## config.mk

```make
export PLATFORM = ihp-sg13g2
export DESIGN_NAME = pwd_auth_ctrl_p
export DESIGN_NICKNAME = d
export VERILOG_FILES = /design/src/rtl/pwd_pkg.sv /design/src/rtl/pwd_auth_ctrl_p_timer.sv /design/src/rtl/pwd_auth_ctrl_p.sv
export SDC_FILE = /design/constraint.sdc
export NUM_CORES = 1
export LEC_CHECK = 0
export BUFFER_PORTS_ARGS = -buffer_cell sg13g2_buf_2
export CAP_MARGIN = 20
export CORE_MARGIN = 30
export CORE_UTILIZATION = 45
export CTS_CLUSTER_DIAMETER = 50
export DETAILED_ROUTE_END_ITERATION = 10
export PLACE_DENSITY = 0.67
export SYNTH_ARGS = -nofsm -noshare
export SYNTH_HDL_FRONTEND = slang
export SYNTH_SLANG_ARGS = --single-unit
```

## constraint.sdc

```tcl
create_clock -name clk -period 1.2 [get_ports clk]
set_clock_uncertainty 0.2 [all_clocks]
set_input_delay 0 -clock clk [delete_from_list [all_inputs] [get_ports clk]]
set_output_delay 0 -clock clk [all_outputs]
set_load 0.02 [all_outputs]
```

## src/rtl/pwd_pkg.sv

```systemverilog
// Shared definitions for the password authentication controller:
// state encoding, derived-width helpers and the controller state type.
package pwd_pkg;

  localparam logic [2:0] S_IDLE    = 3'd0;
  localparam logic [2:0] S_ENTER   = 3'd1;
  localparam logic [2:0] S_FETCH   = 3'd2;
  localparam logic [2:0] S_WAIT    = 3'd3;
  localparam logic [2:0] S_CATCH   = 3'd4;
  localparam logic [2:0] S_COMPARE = 3'd5;
  localparam logic [2:0] S_GRANTED = 3'd6;
  localparam logic [2:0] S_LOCKED  = 3'd7;

  typedef enum logic [2:0] {
    ST_IDLE    = S_IDLE,
    ST_ENTER   = S_ENTER,
    ST_FETCH   = S_FETCH,
    ST_WAIT    = S_WAIT,
    ST_CATCH   = S_CATCH,
    ST_COMPARE = S_COMPARE,
    ST_GRANTED = S_GRANTED,
    ST_LOCKED  = S_LOCKED
  } state_t;

  // Total bits of a whole password (digit 0 lives in the MSBs).
  function automatic int pwd_width(input int num_digits, input int digit_w);
    return num_digits * digit_w;
  endfunction

  // Bits needed to index 0..num_digits-1 (never narrower than 1).
  function automatic int idx_width(input int num_digits);
    return (num_digits <= 1) ? 1 : $clog2(num_digits);
  endfunction

  // Bits needed to hold the value n itself (never narrower than 1).
  function automatic int count_width(input int n);
    return (n < 1) ? 1 : $clog2(n + 1);
  endfunction

endpackage

```

## src/rtl/pwd_auth_ctrl_p_timer.sv

```systemverilog
// Lockout countdown: loaded with LOCK_CYC, decrements while enabled,
// and flags the final cycle of the lockout so the FSM leaves on time.
module pwd_lockout_timer
  import pwd_pkg::*;
#(
  parameter int LOCK_CYC = 1000
) (
  input  logic clk,
  input  logic reset,
  input  logic load,
  input  logic en,
  output logic done
);

  localparam int CNT_W = count_width(LOCK_CYC);

  logic [CNT_W-1:0] cnt_reg;

  // Reload on request, otherwise count down towards zero while enabled.
  always_ff @(posedge clk) begin
    if (!reset) begin
      cnt_reg <= '0;
    end else if (load) begin
      cnt_reg <= CNT_W'(LOCK_CYC);
    end else if (en && (cnt_reg != '0)) begin
      cnt_reg <= cnt_reg - CNT_W'(1);
    end
  end

  // Last lockout cycle: the FSM exits on this edge so lock lasts LOCK_CYC cycles.
  assign done = en && (cnt_reg <= CNT_W'(1));

endmodule

```

## src/rtl/pwd_auth_ctrl_p.sv

```systemverilog
// Password authentication controller: captures an entered password, reads the
// stored one from an external synchronous ROM digit by digit, compares them,
// and manages retries with a timed lockout after too many failures.
module pwd_auth_ctrl_p
  import pwd_pkg::*;
#(
  parameter int DIGIT_W    = 4,
  parameter int NUM_DIGITS = 4,
  parameter int ADDR_W     = 5,
  parameter int ROM_LAT    = 2,
  parameter int MAX_TRIES  = 3,
  parameter int LOCK_CYC   = 1000
) (
  input  logic                             clk,
  input  logic                             reset,
  input  logic                             user_id_ok,
  input  logic                             load_digit,
  input  logic [DIGIT_W-1:0]               digit_in,
  input  logic [ADDR_W-1:0]                base_addr,
  input  logic                             logout,
  output logic [ADDR_W-1:0]                rom_addr,
  input  logic [DIGIT_W-1:0]               rom_data,
  output logic                             green_led,
  output logic                             red_led,
  output logic                             lock_led,
  output logic [DIGIT_W-1:0]               digit_display,
  output logic [$clog2(MAX_TRIES+1)-1:0]   tries_left
);

  localparam int PWD_W  = pwd_width(NUM_DIGITS, DIGIT_W);
  localparam int IDX_W  = idx_width(NUM_DIGITS);
  localparam int TRY_W  = $clog2(MAX_TRIES + 1);
  localparam int WAIT_W = count_width(ROM_LAT);

  localparam logic [IDX_W-1:0]  LAST_IDX   = IDX_W'(NUM_DIGITS - 1);
  localparam logic [TRY_W-1:0]  TRIES_INIT = TRY_W'(MAX_TRIES);
  localparam logic [WAIT_W-1:0] WAIT_LAST  = WAIT_W'(ROM_LAT - 1);

  state_t              state_reg;
  logic [IDX_W-1:0]    idx_reg;
  logic [WAIT_W-1:0]   wait_cnt_reg;
  logic [ADDR_W-1:0]   base_reg;
  logic [ADDR_W-1:0]   rom_addr_reg;
  logic [DIGIT_W-1:0]  entered_reg [NUM_DIGITS];
  logic [DIGIT_W-1:0]  stored_reg  [NUM_DIGITS];
  logic [DIGIT_W-1:0]  display_reg;
  logic [TRY_W-1:0]    tries_reg;
  logic                green_reg;
  logic                red_reg;
  logic                lock_reg;

  logic [PWD_W-1:0]    entered_flat;
  logic [PWD_W-1:0]    stored_flat;
  logic                pwd_match;
  logic                timer_load;
  logic                timer_en;
  logic                timer_done;

  // Digit 0 occupies the MSBs of the flattened password vectors.
  for (genvar gi = 0; gi < NUM_DIGITS; gi++) begin : g_flat
    assign entered_flat[PWD_W-1-gi*DIGIT_W -: DIGIT_W] = entered_reg[gi];
    assign stored_flat[PWD_W-1-gi*DIGIT_W -: DIGIT_W]  = stored_reg[gi];
  end

  assign pwd_match = (entered_flat == stored_flat);

  // Preloading in COMPARE is harmless: the count only matters once LOCKED.
  assign timer_load = (state_reg == ST_COMPARE);
  assign timer_en   = (state_reg == ST_LOCKED);

  pwd_lockout_timer #(
    .LOCK_CYC (LOCK_CYC)
  ) u_timer (
    .clk   (clk),
    .reset (reset),
    .load  (timer_load),
    .en    (timer_en),
    .done  (timer_done)
  );

  // Main controller: entry capture, ROM fetch sequencing, compare, retry and lockout.
  always_ff @(posedge clk) begin
    if (!reset) begin
      state_reg    <= ST_IDLE;
      idx_reg      <= '0;
      wait_cnt_reg <= '0;
      base_reg     <= '0;
      rom_addr_reg <= '0;
      display_reg  <= '0;
      tries_reg    <= TRIES_INIT;
      green_reg    <= 1'b0;
      red_reg      <= 1'b1;
      lock_reg     <= 1'b0;
      for (int i = 0; i < NUM_DIGITS; i++) begin
        entered_reg[i] <= '0;
        stored_reg[i]  <= '0;
      end
    end else begin
      case (state_reg)
        ST_IDLE: begin
          if (user_id_ok) state_reg <= ST_ENTER;
        end

        ST_ENTER, ST_FETCH, ST_WAIT, ST_CATCH, ST_COMPARE: begin
          if (!user_id_ok) begin
            // Losing the user ID throws away any partial entry but keeps the retry count.
            state_reg <= ST_IDLE;
            idx_reg   <= '0;
            for (int i = 0; i < NUM_DIGITS; i++) begin
              entered_reg[i] <= '0;
              stored_reg[i]  <= '0;
            end
          end else begin
            case (state_reg)
              ST_ENTER: begin
                if (load_digit) begin
                  entered_reg[idx_reg] <= digit_in;
                  display_reg          <= digit_in;
                  if (idx_reg == LAST_IDX) begin
                    idx_reg   <= '0;
                    base_reg  <= base_addr;
                    state_reg <= ST_FETCH;
                  end else begin
                    idx_reg <= idx_reg + IDX_W'(1);
                  end
                end
              end
              ST_FETCH: begin
                rom_addr_reg <= base_reg + ADDR_W'(idx_reg);
                wait_cnt_reg <= '0;
                state_reg    <= ST_WAIT;
              end
              ST_WAIT: begin
                if (wait_cnt_reg == WAIT_LAST) state_reg <= ST_CATCH;
                else wait_cnt_reg <= wait_cnt_reg + WAIT_W'(1);
              end
              ST_CATCH: begin
                stored_reg[idx_reg] <= rom_data;
                if (idx_reg == LAST_IDX) begin
                  idx_reg   <= '0;
                  state_reg <= ST_COMPARE;
                end else begin
                  idx_reg   <= idx_reg + IDX_W'(1);
                  state_reg <= ST_FETCH;
                end
              end
              default: begin  // ST_COMPARE
                if (pwd_match) begin
                  green_reg <= 1'b1;
                  red_reg   <= 1'b0;
                  tries_reg <= TRIES_INIT;
                  state_reg <= ST_GRANTED;
                end else begin
                  tries_reg <= tries_reg - TRY_W'(1);
                  idx_reg   <= '0;
                  for (int i = 0; i < NUM_DIGITS; i++) entered_reg[i] <= '0;
                  if (tries_reg == TRY_W'(1)) begin
                    lock_reg  <= 1'b1;
                    state_reg <= ST_LOCKED;
                  end else begin
                    state_reg <= ST_ENTER;
                  end
                end
              end
            endcase
          end
        end

        ST_GRANTED: begin
          if (logout) begin
            state_reg   <= ST_IDLE;
            green_reg   <= 1'b0;
            red_reg     <= 1'b1;
            display_reg <= '0;
            idx_reg     <= '0;
            for (int i = 0; i < NUM_DIGITS; i++) begin
              entered_reg[i] <= '0;
              stored_reg[i]  <= '0;
            end
          end
        end

        ST_LOCKED: begin
          if (timer_done) begin
            lock_reg  <= 1'b0;
            tries_reg <= TRIES_INIT;
            state_reg <= ST_IDLE;
          end
        end

        default: begin
          state_reg    <= ST_IDLE;
          idx_reg      <= '0;
          wait_cnt_reg <= '0;
          base_reg     <= '0;
          rom_addr_reg <= '0;
          display_reg  <= '0;
          tries_reg    <= TRIES_INIT;
          green_reg    <= 1'b0;
          red_reg      <= 1'b1;
          lock_reg     <= 1'b0;
          for (int i = 0; i < NUM_DIGITS; i++) begin
            entered_reg[i] <= '0;
            stored_reg[i]  <= '0;
          end
        end
      endcase
    end
  end

  assign rom_addr      = rom_addr_reg;
  assign green_led     = green_reg;
  assign red_led       = red_reg;
  assign lock_led      = lock_reg;
  assign digit_display = display_reg;
  assign tries_left    = tries_reg;

endmodule

```

==> metrics.csv, run 1 <==
stage;metric;value;unit
run_status;status;finished with violations;
run_status;violations;fanout limit, setup timing;
timing;setup_viol;57;
synthesis;syn_area;0.00693;sq mm
timing;post-route-period-util;117;%
critical_path;reg2reg_from;stored_reg[0][1];
layout;nets;709;
global_route;grt_max_degree;17;
critical_path;cp.required;1.21;ns
routing;drc;0;
routing;vias_per_cell;5.56;
layout;n_antenna_cell;0;
timing;setup_slack;-0.205;ns
placed_design;hpwlAfterDp;11300;um
hold_path;hp-class;primary input to flip-flop;
routing;wl_metal3;5920;um
layout;syn2layout_area_growth;43.7;%
die;fp.dieW;184;um
routing;firstDrtPassIters;4;
synthesis;synth_warnings;1;
timing;fin_crit;1.40;ns
layout;drive_above_1_share;22.2;%
routing;num_vias;3911;
global_route;grt_antenna_before_repair;0;
die;start_util;46.4;%
timing;slew_headroom;87.2;%
clock_tree;cts_made_buffers;17;
global_route;grt_use_total;6.23;%
synthesis;synth-seq-cells;68;
timing;slew_violations;0;
routing;wl_metal4;534;um
clock_tree;root_buffer;buf_4;
clock_tree;clock-sinks;68;
critical_path;crit_path_start;stored_reg[0][1];
timing;tightest_slew;0.321;ns
layout;fillers;743;
power;power.leakage;377;nW
clock_tree;clk_latency;0.34;ns
die;num_rows;32;
clock_tree;clk_pin_slew;0.04;ns
clock_tree;clk_path_buf_depth;2;
critical_path;endpoint_kind;flip-flop;
die;dieArea;0.0339;sq mm
routing;metal2Wirelength;8920;um
clock_tree;cts_tree;done;
routing;ant_nets;0;
critical_path;crit_path_max_fanout;5;
flow_run;max-cap-violations;0;
hold_path;min_from;base_addr[3];
timing;fmax;712;MHz
global_route;grt_pass1_vias;3855;
critical_path;start_kind;flip-flop;
power;pwr_density_cell;566;mW/mm^2
synthesis;avgSynthCellArea;15.8;sq um
routing;wire_per_inst;21.9;um
power;ir_drop;7.86;mV
global_route;grt_remaining_overflow;0;
routing;routed_wl;15400;um
timing;rsz0062_at_grt;yes;
placed_design;port_buffers;31;
synthesis;netlist_instances;439;
clock_tree;htreeDepth;4;
synthesis;yosysUniqueCellTypes;33;
die;pin_count;32;
critical_path;critPathKind;flip-flop to flip-flop;
die;coreArea;0.0149;sq mm
die;nWellTaps;0;
timing;hold_slack;0.00949;ns
routing;drt_iter0_drc;190;
placed_design;gp_congestion;0.503;
synthesis;ys_seq_area_share;48.1;%
die;die_h;184;um
layout;final_core_util;66.7;%
timing;finalHoldViolCount;0;
critical_path;critPathArrivalTime;1.41;ns
global_route;grt_pass1_wl;24500;um
timing;drv_fanout;1;
synthesis;synthFlopType;dfrbpq_1;
[power breakdown]
group | total (mW) | internal (mW) | switching (mW)
logic | 0.736 | 0.372 | 0.363
registers | 3.14 | 3.11 | 0.0295
clock network | 1.77 | 1.06 | 0.702
[Yosys cell counts, types with 13 or more instances]
library cell | number | area (sq um)
a21oi_1 | 38 | 345
nand3_1 | 29 | 263
nand2_1 | 38 | 276
buf_2 | 16 | 145
nor2b_1 | 25 | 227
xnor2_1 | 20 | 290
a22oi_1 | 19 | 206
dfrbpq_1 | 68 | 3330
nand2b_1 | 16 | 145
o21ai_1 | 34 | 308
nor2_1 | 35 | 254
buf_1 | 13 | 94.3
[cells by family after synthesis]
group	synth area share (%)
simple gates	26.0
compound gates	15.0
flops	48.1
buf+inv	4.87
xor+xnor	5.87
other cells	0.105
[through the flow]
| step | instance area [sq um] | setup slack, ns | instances | setup TNS (ns) | power (mW) |
|---|---|---|---|---|---|
| finish | 9950 | -0.205 | 704 | -6.15 | 5.64 |
| floorplan | 7460 | -0.0569 | 506 | -0.880 | 3.49 |
| CTS | 9670 | -0.201 | 696 | -5.73 | 5.56 |
| global placement | 8600 | -0.257 | 636 | -7.41 | 3.69 |
| global route | 9950 | -0.278 | 704 | -11.79 | 5.84 |
| detailed placement | 8600 | -0.228 | 636 | -7.54 | 3.70 |
[critical path: stages, from the launching register on]
cell      delay [ns]
dfrbpq_1        0.21
xnor2_1         0.10
nand4_1         0.15
nor4_2          0.17
buf_4           0.14
buf_8           0.08
buf_8           0.07
nor4_2          0.04
o21ai_1         0.10
[repair_timing]
action                     in CTS  in global routing
resized for setup              43                 36
setup buffers                  10                  9
setup endpoints to repair      66                 66
pin swaps                      44                 28
hold buffers                   19                  0
hold endpoints to repair       59                  0
[cells in the final DEF (no fill, tap or decap), drive strengths merged, types with 4 or more instances in the layout]
master	instances
buf	198
tiehi	68
dfrbpq	68
a21oi	39
nand2	38
nor2	38
o21ai	34
nand3	29
nor2b	25
inv	23
xnor2	20
a22oi	19
dlygate4sd3	18
nand2b	16
nor3	13
nand3b	10
nand4	9
xor2	8
a221oi	7
nor4	7
a21o	5
and2	4
[path summary, 6_finish.rpt]
check	endpoint	slack, ns	cells past startpoint
worst max-delay path	state_reg[2]	-0.20	8
worst min-delay path	base_reg[3]	0.009	4
worst max register to register	state_reg[2]	-0.20	8
worst min register to register	wait_cnt_reg[1]	0.10	1
[cell type report]
| cell class | instances | area, sq um | area share (%) |
|---|---|---|---|
| Clock buffer | 20 | 414 | 4.16 |
| Clock inverter | 12 | 65.3 | 0.656 |
| Inverter | 11 | 59.9 | 0.602 |
| Multi-Input combinational cell | 328 | 3410 | 34.2 |
| Sequential cell | 68 | 3360 | 33.7 |
| Tie cell | 68 | 494 | 4.96 |
| Timing Repair Buffer | 197 | 2160 | 21.7 |
[metal layers]
metal   track usage, %  part of all wire (%)  up-vias
Metal4               0                   3.5        5
Metal2            16.8                    58     1755
Metal1               -                     -     2035
Metal3            8.95                    39      116
Metal5               0                 0.059        -
(Power assumes the default switching activity.)
==> inputs of run 2 (changes only) <==
Settings changed: ABC_AREA from default to 1, HOLD_SLACK_MARGIN from default to 0.08, SLEW_MARGIN from default to 20.
==> metrics.csv, run 2 <==
stage;metric;value;unit
layout;multiInputGateArea;0.00322;sq mm
synthesis;synth_warnings;1;
power;seqPwrFrac;46.1;%
critical_path;cp.required;1.20;ns
clock_tree;clk_path_buf_depth;2;
synthesis;syn_area;0.00663;sq mm
clock_tree;root_buffer;buf_4;
timing;fmax;676;MHz
synthesis;yosysTopAreaCell;dfrbpq_1;
placed_design;hpwlAfterDp;10800;um
critical_path;crit_path_max_fanout;6;
timing;fin_crit;1.48;ns
die;fp.dieW;181;um
routing;ant_nets;0;
routing;drt_iter0_drc;180;
clock_tree;clk_pin_slew;0.03;ns
synthesis;synth-seq-cells;68;
synthesis;yosys.area_share.simple;26.6;%
placed_design;placed_cell_area;0.00825;sq mm
critical_path;r2r_slack;-0.28;ns
die;start_util;45.3;%
die;nWellTaps;0;
timing;setup_viol;62;
routing;firstDrtPassIters;4;
synthesis;ys_seq_area_share;50.3;%
layout;final_cell_mix;113 x buf_1, 68 x tiehi, 61 x nand2_1;
critical_path;start_kind;flip-flop;
clock_tree;cts_made_buffers;17;
critical_path;endpoint_kind;flip-flop;
synthesis;synthFlopType;dfrbpq_1;
global_route;grt_pass1_vias;3719;
critical_path;cp_common_cell;nor2_2;
timing;setup_slack;-0.280;ns
synthesis;synth-compound-area-share;13.2;%
layout;syn2layout_area_growth;47.1;%
synthesis;synth_comb_area_leader;simple AND/OR/NAND/NOR gates;
layout;fillers;735;
timing;slew_violations;0;
critical_path;critPathKind;flip-flop to flip-flop;
critical_path;critical_path.slowest_cell;dfrbpq_2;
synthesis;synth_area_leaders;dfrbpq_1 50%, nand2_1 9.3%, a21oi_1 6.4%, nor2_1 5.6%, o21ai_1 5.5%;
placed_design;gp_congestion;0.495;
synthesis;netlist_instances;438;
synthesis;synth_common_cells;85 x nand2_1, 68 x dfrbpq_1, 51 x nor2_1;
clock_tree;clk_latency;0.34;ns
timing;drv_fanout;1;
synthesis;synth_top_area_share;50.3;%
clock_tree;htreeDepth;4;
die;pin_count;32;
synthesis;synth_xor_area_share;4.82;%
timing;slew_headroom;90.7;%
placed_design;port_buffers;31;
layout;finalInstanceArea;0.00975;sq mm
hold_path;hp-class;flip-flop to flip-flop;
layout;nets;738;
power;ir_drop;16.0;mV
layout;layout_commonest_cell;buf_1;
die;coreArea;0.0146;sq mm
timing;tightest_slew;0.233;ns
die;num_rows;32;
power;pwr_density_cell;796;mW/mm^2
critical_path;critPathArrivalTime;1.48;ns
power;clkPwrFrac;22.3;%
timing;finalHoldViolCount;0;
run_status;status;finished with violations;
global_route;grt_max_degree;17;
layout;drive_above_1_share;26.6;%
routing;wire_per_inst;19.7;um
critical_path;slowest_delay;0.23;ns
critical_path;crit_chain;nor2_2 -> nand2_2 -> nand2_2 -> nor3_2 -> nor2_2 -> nor2_2 -> buf_2 -> nand4_1 -> a21oi_1;
global_route;grt_use_total;6.00;%
clock_tree;cts_tree;done;
synthesis;yosysUniqueCellTypes;29;
clock_tree;clock-sinks;68;
routing;vias_per_cell;5.16;
power;p_int;5.58;mW
layout;final-seq-area;0.00336;sq mm
power;p_sw;2.18;mW
timing;post-route-period-util;123;%
synthesis;avgSynthCellArea;15.1;sq um
die;dieArea;0.0329;sq mm
global_route;grt_antenna_before_repair;0;
flow_run;max-cap-violations;0;
power;swShare;28.1;%
routing;drc;0;
global_route;grt_remaining_overflow;0;
timing;rsz0062_at_grt;yes;
routing;num_vias;3779;
layout;n_antenna_cell;0;
die;die_h;181;um
power;p_comb_share;31.5;%
routing;routed_wl;14400;um
placed_design;post-place-ws;-0.252;ns
global_route;grt_pass1_wl;23000;um
run_status;violations;fanout limit, setup timing;
synthesis;yosysMostFrequentCell;nand2_1;
synthesis;muxShareOfSynthArea;0;%
power;power.leakage;368;nW
==> run 2: changes by cell type in the layout (fill, tap and decap cells not counted), sizes merged, moves of 14 or more <==
cell	change
nand3	-24
inv	+26
nand2	+51
nor2	+24
xnor2	-14
nor2b	-19
a22oi	-15
==> run 2: per-layer routing <==
layer	global-route usage, %	vias up	wire [um]
Metal5	0	-	28
Metal4	0	2	585
Metal3	8.78	90	5940
Metal2	16.0	1671	7860
Metal1	-	2016	-
==> run 2: repair_timing <==
action / 4_1_cts / 5_1_grt
endpoints found under the setup margin: 67 / 67
resized for setup: 41 / 50
setup buffers: 19 / 13
hold buffers: 31 / 0
hold endpoints to repair: 67 / 0
pin swaps: 31 / 38
==> run 2: power groups by stage <==
stage / sequential, mW / combinational, mW / clock (mW)
2_1_floorplan: 3.66 / 1.16 / 0
3_3_place_gp: 3.59 / 1.90 / 0
3_5_place_dp: 3.60 / 1.95 / 0
4_1_cts: 3.58 / 2.28 / 1.76
5_1_grt: 3.60 / 2.69 / 1.86
6_report: 3.58 / 2.45 / 1.73
==> run 2: kinds of logic (layout without fill, tap and decap cells) <==
family	Yosys count	in the layout
flops	68	68
xor+xnor	22	22
other cells	1	68
compound gates	94	94
simple gates	208	208
buf+inv	45	273
==> run 2: worst max-delay path: cells and delay by family (launching register included) <==
kind,cells,cell delay [ns]
flops,1,0.23
buf+inv,1,0.12
simple gates,7,0.68
compound gates,1,0.11
==> run 2: layout make-up <==
cell class | instances | share of cell area [%]
clock inverters | 12 | 0.670
clock buffers | 20 | 4.24
repair buffers | 204 | 20.1
flip-flops and latches | 68 | 34.4
tie cells | 68 | 5.06
multi-input cells | 324 | 33.1
inverters | 37 | 2.42
==> run 2: final timing paths <==
check | startpoint | end | depth (start not counted)
max | state_reg[1] | entered_reg[0][3] | 9
min | wait_cnt_reg[1] | wait_cnt_reg[1] | 2
max reg2reg | state_reg[1] | entered_reg[0][3] | 9
min reg2reg | wait_cnt_reg[1] | wait_cnt_reg[1] | 2
==> run 2: per-stage QoR <==
stage	hold WS (ns)	utilization, %	instances	power [mW]	TNS, ns
floorplan	-0.101	-	505	4.82	-4.29
global placement	-0.0320	56.4	646	5.49	-9.08
detailed placement	-0.0336	56.4	646	5.55	-10.86
CTS	0.0821	65.3	727	7.62	-10.03
global route	0.0919	66.7	733	8.15	-17.19
finish	0.0846	66.7	733	7.76	-12.22
==> inputs of run 3 (changes only) <==
Settings changed: PLACE_DENSITY 0.67 to 0.77, SYNTH_HIERARCHICAL from default to 1.
==> metrics.csv, run 3 <==
stage;metric;value;unit
synthesis;avgSynthCellArea;14.5;sq um
critical_path;reg2reg_from;u_timer/cnt_reg[2];
clock_tree;cts_made_buffers;17;
die;nWellTaps;0;
synthesis;yosysUniqueCellTypes;29;
routing;ant_nets;0;
die;die_h;183;um
run_status;violations;hold timing, fanout limit, setup timing;
placed_design;hpwlAfterDp;11200;um
timing;finalHoldViolCount;11;
die;fp.dieW;183;um
routing;drt_iter0_drc;239;
global_route;grt_pass1_wl;24100;um
timing;setup_viol;65;
timing;tightest_slew;0.194;ns
clock_tree;clk_latency;0.33;ns
die;coreArea;0.0148;sq mm
power;pwr_density_cell;736;mW/mm^2
routing;num_vias;4047;
synthesis;yosysMostFrequentCell;nand2_1;
critical_path;critical-path-top-delay-family;simple AND/OR/NAND/NOR gates;
routing;wl_metal4;1040;um
routing;firstDrtPassIters;4;
placed_design;gp_congestion;0.495;
layout;drive_above_1_share;26.4;%
critical_path;start_kind;flip-flop;
run_status;status;finished with violations;
hold_path;min_path_cells;5;
clock_tree;htreeDepth;4;
timing;setup_slack;-0.336;ns
timing;slew_headroom;92.2;%
timing;slew_violations;0;
clock_tree;clk_pin_slew;0.03;ns
critical_path;worst-path-buf-inv;1;
flow_run;max-cap-violations;0;
timing;fin_crit;1.54;ns
synthesis;synthFlopType;dfrbpq_1;
critical_path;slowest_delay;0.20;ns
critical_path;r2r_slack;-0.34;ns
critical_path;cp.required;1.21;ns
global_route;grt_antenna_before_repair;0;
die;dieArea;0.0334;sq mm
hold_path;hold_path_end;idx_reg[0];
synthesis;ys_seq_area_share;49.1;%
clock_tree;cts_hold_buf;28;
hold_path;hp-class;primary input to flip-flop;
critical_path;critPathKind;flip-flop to flip-flop;
synthesis;synth_area_leaders;dfrbpq_1 49%, nand2_1 9.3%, a21oi_1 7.0%, nor2_1 5.6%, o21ai_1 4.7%;
die;start_util;45.8;%
timing;hold_slack;-0.175;ns
layout;layout_commonest_cell;buf_1;
synthesis;yosysTopAreaCell;dfrbpq_1;
synthesis;synth_warnings;4;
layout;final_cell_mix;130 x buf_1, 68 x tiehi, 57 x dfrbpq_1;
power;ir_drop;12.1;mV
timing;fin_tns_setup;-11.69;ns
routing;routed_wl;16200;um
synthesis;synth_common_cells;87 x nand2_1, 68 x dfrbpq_1, 52 x a21oi_1, 52 x nor2_1, 42 x inv_1;
routing;wl_metal3;5720;um
power;power.leakage;366;nW
routing;metal2Wirelength;9360;um
global_route;grt_max_degree;17;
clock_tree;cts_tree;done;
global_route;grt_use_total;6.20;%
critical_path;crit_path_max_fanout;2;
layout;nets;779;
critical_path;crit_chain;nor2_2 -> nand2_2 -> or4_1 -> a21oi_2 -> inv_2 -> nand2_2 -> o21ai_1 -> nor2_1 -> nand2b_1 -> nand2b_2 -> a21oi_2 -> nor2b_2;
critical_path;worstReg2RegEnd;state_reg[0];
clock_tree;clk_path_buf_depth;2;
timing;rsz0062_at_grt;yes;
clock_tree;clock-sinks;68;
routing;vias_per_cell;5.23;
synthesis;synth-seq-cells;68;
layout;syn2layout_area_growth;51.6;%
hold_path;min_from;user_id_ok;
routing;wire_per_inst;20.9;um
critical_path;endpoint_kind;flip-flop;
layout;finalInstanceArea;0.0103;sq mm
global_route;grt_remaining_overflow;0;
placed_design;placed_cell_area;0.00860;sq mm
layout;final_core_util;69.5;%
clock_tree;root_buffer;buf_4;
critical_path;critPathArrivalTime;1.55;ns
timing;post-route-period-util;128;%
global_route;grt_pass1_vias;3893;
routing;drc;0;
layout;n_antenna_cell;0;
placed_design;port_buffers;31;
synthesis;netlist_instances;467;
die;num_rows;32;
critical_path;critical_path.slowest_cell;or4_1;
timing;drv_fanout;1;
critical_path;reg2reg_depth;12;
synthesis;synth_top_area_share;49.1;%
die;pin_count;32;
synthesis;syn_area;0.00678;sq mm
timing;fmax;651;MHz
## run 3: timing repair
item	in CTS	in global routing
cloned	0	0
pin swaps	32	43
hold endpoints to repair	68	47
setup endpoints to repair	67	68
resized for setup	33	79
setup buffers	15	21
## run 3: worst reg2reg max path, delay by kind of cell (launching register included)
kind            cells  stage delay, ns
buf+inv             1            0.04
flops               1            0.19
simple gates        8            0.78
compound gates      3            0.21
## run 3: cells by family after synthesis
logic type / Yosys count / share of synthesized area, %
DFF: 68 / 49.1
other: 2 / 0.214
xor gates and xnor gates: 25 / 5.35
buffers and inverters: 58 / 5.56
AOI/OAI and AO/OA: 88 / 11.8
and+or+nand+nor: 226 / 27.9
## run 3: through the flow
| stage | power (mW) | worst slack (ns) | instances | hold slack (ns) |
|---|---|---|---|---|
| 6_report | 7.57 | -0.336 | 774 | -0.175 |
| 5_1_grt | 7.91 | -0.403 | 774 | -0.170 |
| 4_1_cts | 7.22 | -0.290 | 759 | -0.208 |
| 3_5_place_dp | 5.29 | -0.301 | 686 | -0.0169 |
| 3_3_place_gp | 5.22 | -0.247 | 686 | -0.0250 |
| 2_1_floorplan | 4.58 | -0.339 | 533 | -0.100 |
## run 3: how the worst max path moves through the flow
stage                       start      endpoint  slack (ns)  depth (start not counted)
2_1_floorplan  u_timer/cnt_reg[1]  state_reg[0]       -0.34                         14
3_3_place_gp   u_timer/cnt_reg[2]  state_reg[1]       -0.25                         13
3_5_place_dp   u_timer/cnt_reg[2]  state_reg[2]       -0.30                         13
4_1_cts        u_timer/cnt_reg[4]  state_reg[2]       -0.29                         13
5_1_grt        u_timer/cnt_reg[2]  state_reg[0]       -0.40                         13
6_report       u_timer/cnt_reg[2]  state_reg[0]       -0.34                         12
## run 3: layout make-up
| cell class | count | area [sq um] |
|---|---|---|
| fillers | 660 | 4520 |
| multi-input cells | 339 | 3410 |
| flip-flops and latches | 68 | 3350 |
| repair buffers | 220 | 2250 |
| tie cells | 68 | 494 |
| clock buffers | 20 | 414 |
| inverters | 47 | 305 |
| clock inverters | 12 | 65.3 |
## run 3: report_power, final
part / switching (mW) / internal, mW / total (mW)
clock: 0.669 / 1.06 / 1.73
combinational: 1.27 / 1.05 / 2.32
sequential: 0.120 / 3.40 / 3.52
total: 2.05 / 5.52 / 7.57
## run 3: routing by layer
| metal | share of wire (%) | track usage, % |
|---|---|---|
| Metal2 | 58 | 17.4 |
| Metal3 | 35 | 8.42 |
| Metal4 | 6.4 | 0 |
| Metal5 | 0.32 | 0 |
